===== config.mk =====
export PLATFORM = ihp-sg13g2
export DESIGN_NAME = clock_divider_array
export DESIGN_NICKNAME = d
export VERILOG_FILES = /design/src/rtl/clock_divider_pkg.sv /design/src/rtl/clock_divider_channel.sv /design/src/rtl/clock_divider_array.sv
export SDC_FILE = /design/constraint.sdc
export NUM_CORES = 2
export LEC_CHECK = 0
export ABC_AREA = 1
export BUFFER_PORTS_ARGS = -buffer_cell sg13g2_buf_2
export CAP_MARGIN = 20
export CORE_UTILIZATION = 40
export DETAILED_ROUTE_END_ITERATION = 8
export GPL_TIMING_DRIVEN = 0
export PLACE_DENSITY = 0.69
export SYNTH_ARGS = -nofsm -noshare
export SYNTH_HDL_FRONTEND = slang
export SYNTH_SLANG_ARGS = --single-unit
export TNS_END_PERCENT = 5

===== constraint.sdc =====
create_clock -name clk -period 7.9 [get_ports clk]
set_clock_uncertainty 0.15 [all_clocks]
set_input_delay 1.185 -clock clk [delete_from_list [all_inputs] [get_ports clk]]
set_output_delay 1.185 -clock clk [all_outputs]
set_load 0.01 [all_outputs]

===== src/rtl/clock_divider_pkg.sv =====
// rtl/clock_divider_pkg.sv - shared config type, sanitising rules and defaults for clock_divider_array
//
// Contents:
//   CFG_W        internal width of every period/high/phase/counter value
//   clk_cfg_t    one channel configuration (period, high time, phase)
//   sanitize()   clamps a raw configuration into a safe one
//   default_cfg  builds the reset configuration for a given period
//   DEFAULT_CFG  reset configuration for the nominal 100 MHz / 1 Hz case

package clock_divider_pkg;

    // All per-channel arithmetic is done at this width; top-level WIDTH
    // must not exceed it.
    localparam int CFG_W = 32;

    localparam logic [CFG_W-1:0] MIN_PERIOD = CFG_W'(2);

    typedef struct packed {
        logic [CFG_W-1:0] period;
        logic [CFG_W-1:0] high;
        logic [CFG_W-1:0] phase;
    } clk_cfg_t;

    // period below 2 would make the wrap compare degenerate, so it is raised
    // to 2. A phase outside the (clamped) period restarts at 0. high needs no
    // clamp: 0 compares false forever and >= period compares true forever,
    // which gives the constant-low / constant-high behaviour directly.
    function automatic clk_cfg_t sanitize(input clk_cfg_t raw);
        clk_cfg_t c;
        c = raw;
        if (raw.period < MIN_PERIOD) begin
            c.period = MIN_PERIOD;
        end
        if (raw.phase >= c.period) begin
            c.phase = '0;
        end
        return c;
    endfunction

    function automatic clk_cfg_t default_cfg(input logic [CFG_W-1:0] period);
        clk_cfg_t c;
        c.period = period;
        c.high   = period >> 1;
        c.phase  = '0;
        return sanitize(c);
    endfunction

    localparam clk_cfg_t DEFAULT_CFG = '{
        period: CFG_W'(100_000_000),
        high:   CFG_W'(50_000_000),
        phase:  '0
    };

endpackage


===== src/rtl/clock_divider_channel.sv =====
// rtl/clock_divider_channel.sv - one programmable divider channel with shadowed config
//
// Ports:
//   clk_i        sole clock
//   reset_n_i    synchronous active-low reset
//   enable_i     run enable; rising edge restarts at phase, low holds cnt at 0
//   sync_i       one-cycle restart strobe (ignored while disabled)
//   cfg_we_i     config write strobe; taken only while no shadow is pending
//   cfg_period_i raw period (sanitised on accept)
//   cfg_high_i   raw high time
//   cfg_phase_i  raw start count
//   pending_o    shadow config staged but not yet active
//   clock_o      registered divided clock
//   rise_o       strobe in the first cycle clock_o is high
//   fall_o       strobe in the first cycle clock_o is low

module clock_divider_channel
    import clock_divider_pkg::*;
#(
    parameter int DEFAULT_PERIOD = 100_000_000
) (
    input  logic             clk_i,
    input  logic             reset_n_i,
    input  logic             enable_i,
    input  logic             sync_i,
    input  logic             cfg_we_i,
    input  logic [CFG_W-1:0] cfg_period_i,
    input  logic [CFG_W-1:0] cfg_high_i,
    input  logic [CFG_W-1:0] cfg_phase_i,
    output logic             pending_o,
    output logic             clock_o,
    output logic             rise_o,
    output logic             fall_o
);

    localparam clk_cfg_t RST_CFG = default_cfg(CFG_W'(DEFAULT_PERIOD));

    clk_cfg_t         active_q, active_d;
    clk_cfg_t         shadow_q, shadow_d;
    clk_cfg_t         cfg_use;
    clk_cfg_t         cfg_raw;
    logic             pending_q, pending_d;
    logic [CFG_W-1:0] cnt_q, cnt_d;
    logic             clock_q, clock_d;
    logic             rise_q, rise_d;
    logic             fall_q, fall_d;
    logic             en_q;

    logic             en_rise;
    logic             restart;
    logic             wrap;
    logic             apply;

    always_comb begin
        cfg_raw.period = cfg_period_i;
        cfg_raw.high   = cfg_high_i;
        cfg_raw.phase  = cfg_phase_i;

        en_rise = enable_i & ~en_q;
        // sync only restarts a channel that stays enabled; a simultaneous
        // disable takes priority because enable_i gates it here.
        restart = enable_i & (en_rise | sync_i);
        // >= rather than == keeps the counter bounded even if cnt ever sits
        // outside the active period.
        wrap    = (cnt_q >= (active_q.period - CFG_W'(1)));

        // The shadow is swapped in at any point where the counter restarts
        // anyway (wrap, sync, enable edge) or when nothing is running.
        apply   = pending_q & (~enable_i | restart | wrap);
        cfg_use = apply ? shadow_q : active_q;

        active_d  = cfg_use;
        shadow_d  = shadow_q;
        pending_d = pending_q & ~apply;

        // apply requires pending_q, and accept requires ~pending_q, so the
        // two never collide.
        if (cfg_we_i && !pending_q) begin
            shadow_d  = sanitize(cfg_raw);
            pending_d = 1'b1;
        end

        if (!enable_i) begin
            cnt_d = '0;
        end else if (restart) begin
            cnt_d = cfg_use.phase;
        end else if (wrap) begin
            cnt_d = '0;
        end else begin
            cnt_d = cnt_q + CFG_W'(1);
        end

        // The level is computed from the counter value it will be held with,
        // so clock_o always matches cnt_q in the same cycle.
        clock_d = enable_i & (cnt_d < cfg_use.high);
        rise_d  = clock_d & ~clock_q;
        fall_d  = ~clock_d & clock_q;
    end

    always_ff @(posedge clk_i) begin
        if (!reset_n_i) begin
            active_q  <= RST_CFG;
            shadow_q  <= RST_CFG;
            pending_q <= 1'b0;
            cnt_q     <= '0;
            clock_q   <= 1'b0;
            rise_q    <= 1'b0;
            fall_q    <= 1'b0;
            en_q      <= 1'b0;
        end else begin
            active_q  <= active_d;
            shadow_q  <= shadow_d;
            pending_q <= pending_d;
            cnt_q     <= cnt_d;
            clock_q   <= clock_d;
            rise_q    <= rise_d;
            fall_q    <= fall_d;
            en_q      <= enable_i;
        end
    end

    assign pending_o = pending_q;
    assign clock_o   = clock_q;
    assign rise_o    = rise_q;
    assign fall_o    = fall_q;

endmodule


===== src/rtl/clock_divider_array.sv =====
// rtl/clock_divider_array.sv - NCH-channel programmable clock/pulse generator
//
// Parameters:
//   NCH            channel count, 1..16
//   WIDTH          period/high/phase width (<= clock_divider_pkg::CFG_W)
//   DEFAULT_PERIOD reset period; reset high = DEFAULT_PERIOD/2, phase = 0
//   CHW            channel-select width (derived, minimum 1)
//
// Ports:
//   clk        sole clock
//   reset_n    synchronous active-low reset
//   enable     per-channel run enable
//   sync       restart all enabled channels at their phase
//   cfg_valid  config write request
//   cfg_ready  config accepted when valid && ready (combinational on cfg_ch)
//   cfg_ch     target channel
//   cfg_period period in clk cycles
//   cfg_high   high time in clk cycles
//   cfg_phase  start count used on enable or sync
//   pending    per-channel staged-config flag
//   clock      per-channel divided clock, registered
//   rise/fall  per-channel edge strobes, registered

module clock_divider_array
    import clock_divider_pkg::*;
#(
    parameter int NCH            = 4,
    parameter int WIDTH          = 32,
    parameter int DEFAULT_PERIOD = 100_000_000,
    parameter int CHW            = (NCH > 1) ? $clog2(NCH) : 1
) (
    input  logic             clk,
    input  logic             reset_n,
    input  logic [NCH-1:0]   enable,
    input  logic             sync,
    input  logic             cfg_valid,
    output logic             cfg_ready,
    input  logic [CHW-1:0]   cfg_ch,
    input  logic [WIDTH-1:0] cfg_period,
    input  logic [WIDTH-1:0] cfg_high,
    input  logic [WIDTH-1:0] cfg_phase,
    output logic [NCH-1:0]   pending,
    output logic [NCH-1:0]   clock,
    output logic [NCH-1:0]   rise,
    output logic [NCH-1:0]   fall
);

    // Selects beyond NCH (non-power-of-two NCH) read as "not pending":
    // such writes are accepted and land nowhere rather than stalling.
    localparam int NPAD = 1 << CHW;

    logic [NPAD-1:0]  pending_pad;
    logic [CFG_W-1:0] period_w;
    logic [CFG_W-1:0] high_w;
    logic [CFG_W-1:0] phase_w;

    assign period_w = CFG_W'(cfg_period);
    assign high_w   = CFG_W'(cfg_high);
    assign phase_w  = CFG_W'(cfg_phase);

    always_comb begin
        pending_pad          = '0;
        pending_pad[NCH-1:0] = pending;
        cfg_ready            = ~pending_pad[cfg_ch];
    end

    for (genvar i = 0; i < NCH; i++) begin : g_ch
        logic cfg_we;

        // The channel itself refuses writes while pending, which is exactly
        // the cfg_ready condition for this channel.
        assign cfg_we = cfg_valid & (cfg_ch == CHW'(i));

        clock_divider_channel #(
            .DEFAULT_PERIOD (DEFAULT_PERIOD)
        ) u_ch (
            .clk_i        (clk),
            .reset_n_i    (reset_n),
            .enable_i     (enable[i]),
            .sync_i       (sync),
            .cfg_we_i     (cfg_we),
            .cfg_period_i (period_w),
            .cfg_high_i   (high_w),
            .cfg_phase_i  (phase_w),
            .pending_o    (pending[i]),
            .clock_o      (clock[i]),
            .rise_o       (rise[i]),
            .fall_o       (fall[i])
        );
    end

endmodule


==> metrics.md <==
| Metric | Value |
|---|---|
| Crit. Startpoint | g_ch[3].u_ch.active_q[64]$_SDFFE_PN0P_ |
| Ys Warns | 1 |
| HPWL Detailed | 206 mm |
| Largest stage delay, worst path | 0.32 ns |
| Die area | 0.253 mm2 |
| Setup tns final | 0 ns |
| Most frequent CP cell | buf_1 |
| Clock-pin slew on the worst setup and hold paths | 0.02 ns |
| Max clock buf depth | 4 |
| Sequential share of the synthesized area | 0.513 |
| Status | complete, but fails checks |
| Slew Limit Fails | 0 |
| Share of the core filled with cells | 0.483 |
| Die height | 503 um |
| Iter 0 DRT Violations | 3588 |
| Violated checks | fanout limit |
| Critical path arrival | 6.37 ns |
| Avg Vias per Cell | 6.09 |
| Initial antenna violation count | 5 |
| Non-filler cells in the finished layout | 7275 |
| Hold crit path type | reg -> reg |
| Synth area leader | dfrbpq_1 |
| CTS tree | done |
| Synth top area cells | dfrbpq_1, o21ai_1, a21oi_1 |
| Most frequent cell after synthesis | dfrbpq_1 |
| RSZ-0062 raised after global routing | false |
| Share of the synthesized area in the top cell type | 0.513 |
| Chip Width | 503 um |
| Setup Fix Bufs, Post-CTS | 0 |
| WL Metal2 | 112 mm |
| Skew-Pair Late Insertion Delay | 0.42 ns |
| H-tree depth | 5 |
| Synth Flop Type | dfrbpq_1 |
| Antenna viol nets, final | 0 |
| # IOs | 123 |
| Cell row count | 123 |
| Final nets | 7366 |
| Pre-CTS setup slack | 1.68 ns |
| Tap Count | 0 |
| Root Buffer | buf_16 |
| Max-fanout violation count | 1 |
| Vias | 44300 |
| Routed WL per cell | 35.1 um |
| Initial Util | 0.403 |
| Worst Setup Start Kind | flip-flop |
| Largest net degree at the start of global routing | 17 |
| GRT overflow | 0 |
| Max Fanout on Critical Path | 8 |
| Post-Layout Inst Area | 0.105 mm2 |
| I/O Buffers | 83 |
| Area Overhead vs Synth | 20.0% |
| Hold path start | g_ch[0].u_ch.clock_o$_SDFF_PN0_ |
| Sink Count | 916 |
| Leakage | 7610 nW |
| Area post-placement | 0.0970 mm2 |
| Gates resized, CTS repair | 0 |
| Post-CTS Hold Buffers | 0 |
| Gr usage total | 0.128 |
| Share of layout cells above drive strength 1 | 0.0822 |
| Cts bufs inserted | 164 |
| DRC Markers | 0 |
| Placed Cells incl. Taps | 7094 |
| Final setup fails | 0 |
| CP max stage cell | buf_1 |
| Maxcap violations | 0 |
| CP required | 8.03 ns |
| First-pass GRT wire length | 356 mm |
| Metal4 Wirelength | 18.0 mm |
| Crit path kind | reg -> reg |
| Netlist cell types | 38 |
| Maximum vdd drop | 0.00232 V |
| RD Place Congestion | 0.595 |
| Final wirelength | 255 mm |
| Tmin final | 6.24 ns |
| FF+latch count, synth | 916 |
| Period utilization | 0.790 |
| Syn avg cell area | 15.1 um2 |
| PD cells | 116 mW/mm2 |
| Achievable Freq | 0.160 GHz |
| Metal3 Wirelength | 117 mm |
| Post-synth top cells | dfrbpq_1, o21ai_1, a21oi_1, nand2_1, inv_1 |
| Highest metal used | Metal5 |
| Reg-to-reg startpoint | g_ch[3].u_ch.active_q[64]$_SDFFE_PN0P_ |
| Vias in the first global route | 43000 |
| Setup crit end kind | flip-flop |
| Pre-antenna DRT Iters | 5 |
| Slew @ Worst Pin | 0.942 ns |
| Synthesized area | 0.0875 mm2 |
| Core Footprint | 0.217 mm2 |
| Max transition margin | 0.624 |
| Cells after Synth | 5814 |
| Hold Violations, Final | 0 |
| Setup ws final | 1.66 ns |
-- cells by family after synthesis --
kind of cell           synth area share
AND/OR/NAND/NOR                   0.206
AO/OA/AOI/OAI                     0.174
buffers and inverters            0.0948
flip-flops                        0.513
XOR/XNOR                         0.0133
other                         0.0000829
-- routing by layer --
layer / vias to the layer above / global-route usage
Metal2: 20300 / 0.278
Metal3: 2049 / 0.214
Metal1: 21700 / -
Metal4: 288 / 0.00949
Metal5: - / 0.0144
-- through the flow --
| step | power (mW) | hold slack, ns |
|---|---|---|
| detailed placement | 7.33 | 0.117 |
| global route | 12.4 | 0.137 |
| CTS | 12.1 | 0.121 |
| floorplan | 6.97 | 0.0910 |
| finish | 12.2 | 0.118 |
| global placement | 7.27 | 0.107 |
-- worst max-delay path, delay by kind of cell, from the launching register on --
family / cells / cell delay (ns)
xor+xnor: 1 / 0.11
simple gates: 21 / 2.08
compound gates: 2 / 0.37
buf+inv: 20 / 3.19
flops: 1 / 0.19
-- area by class of cell --
type / instances / area (um2)
Buffer: 402 / 4750
Inverter: 631 / 3550
Clock inverter: 1 / 10.9
Multi-Input combinational cell: 3864 / 34300
Sequential cell: 916 / 44900
Clock buffer: 177 / 8030
Timing Repair Buffer: 365 / 2800
Antenna cell: 3 / 16.3
Fill cell: 12700 / 112000
Tie cell: 916 / 6650
-- state kept, by name, indices dropped and copies added, names as in the netlist --
| signal | flops |
|---|---|
| g_ch.u_ch.rise_o | 4 |
| g_ch.u_ch.pending_o | 4 |
| g_ch.u_ch.active_q | 384 |
| g_ch.u_ch.fall_o | 4 |
| g_ch.u_ch.shadow_q | 384 |
| g_ch.u_ch.cnt_q | 128 |
| g_ch.u_ch.en_q | 4 |
| g_ch.u_ch.clock_o | 4 |
-- power by group --
part / internal, mW / switching, mW / total, mW
sequential: 6.39 / 0.0581 / 6.45
clock: 3.26 / 1.57 / 4.84
combinational: 0.242 / 0.627 / 0.870
total: 9.89 / 2.26 / 12.2
-- final timing paths --
| kind | endpoint | slack (ns) | depth (start not counted) |
|---|---|---|---|
| setup / recovery | g_ch[3].u_ch.active_q[80]$_SDFFE_PN1P_ | 1.66 | 44 |
| hold / removal | g_ch[0].u_ch.rise_o$_SDFF_PN0_ | 0.12 | 1 |
| setup reg to reg | g_ch[3].u_ch.active_q[80]$_SDFFE_PN1P_ | 1.66 | 44 |
| hold reg to reg | g_ch[0].u_ch.rise_o$_SDFF_PN0_ | 0.12 | 1 |
-- cells in the final DEF (no fill, tap or decap), types with 48 or more instances in the layout --
| cell type | n |
|---|---|
| tiehi | 916 |
| o21ai_1 | 821 |
| buf_1 | 581 |
| nand3_1 | 233 |
| nand2_2 | 85 |
| buf_16 | 200 |
| nand2b_1 | 230 |
| nor2_1 | 576 |
| dfrbpq_1 | 916 |
| buf_2 | 94 |
| a22oi_1 | 65 |
| inv_1 | 583 |
| buf_8 | 48 |
| and2_1 | 88 |
| a21oi_1 | 711 |
| nand2_1 | 648 |
| nor2_2 | 61 |
| xnor2_1 | 77 |
No activity file was read; power rests on OpenSTA's default activity.
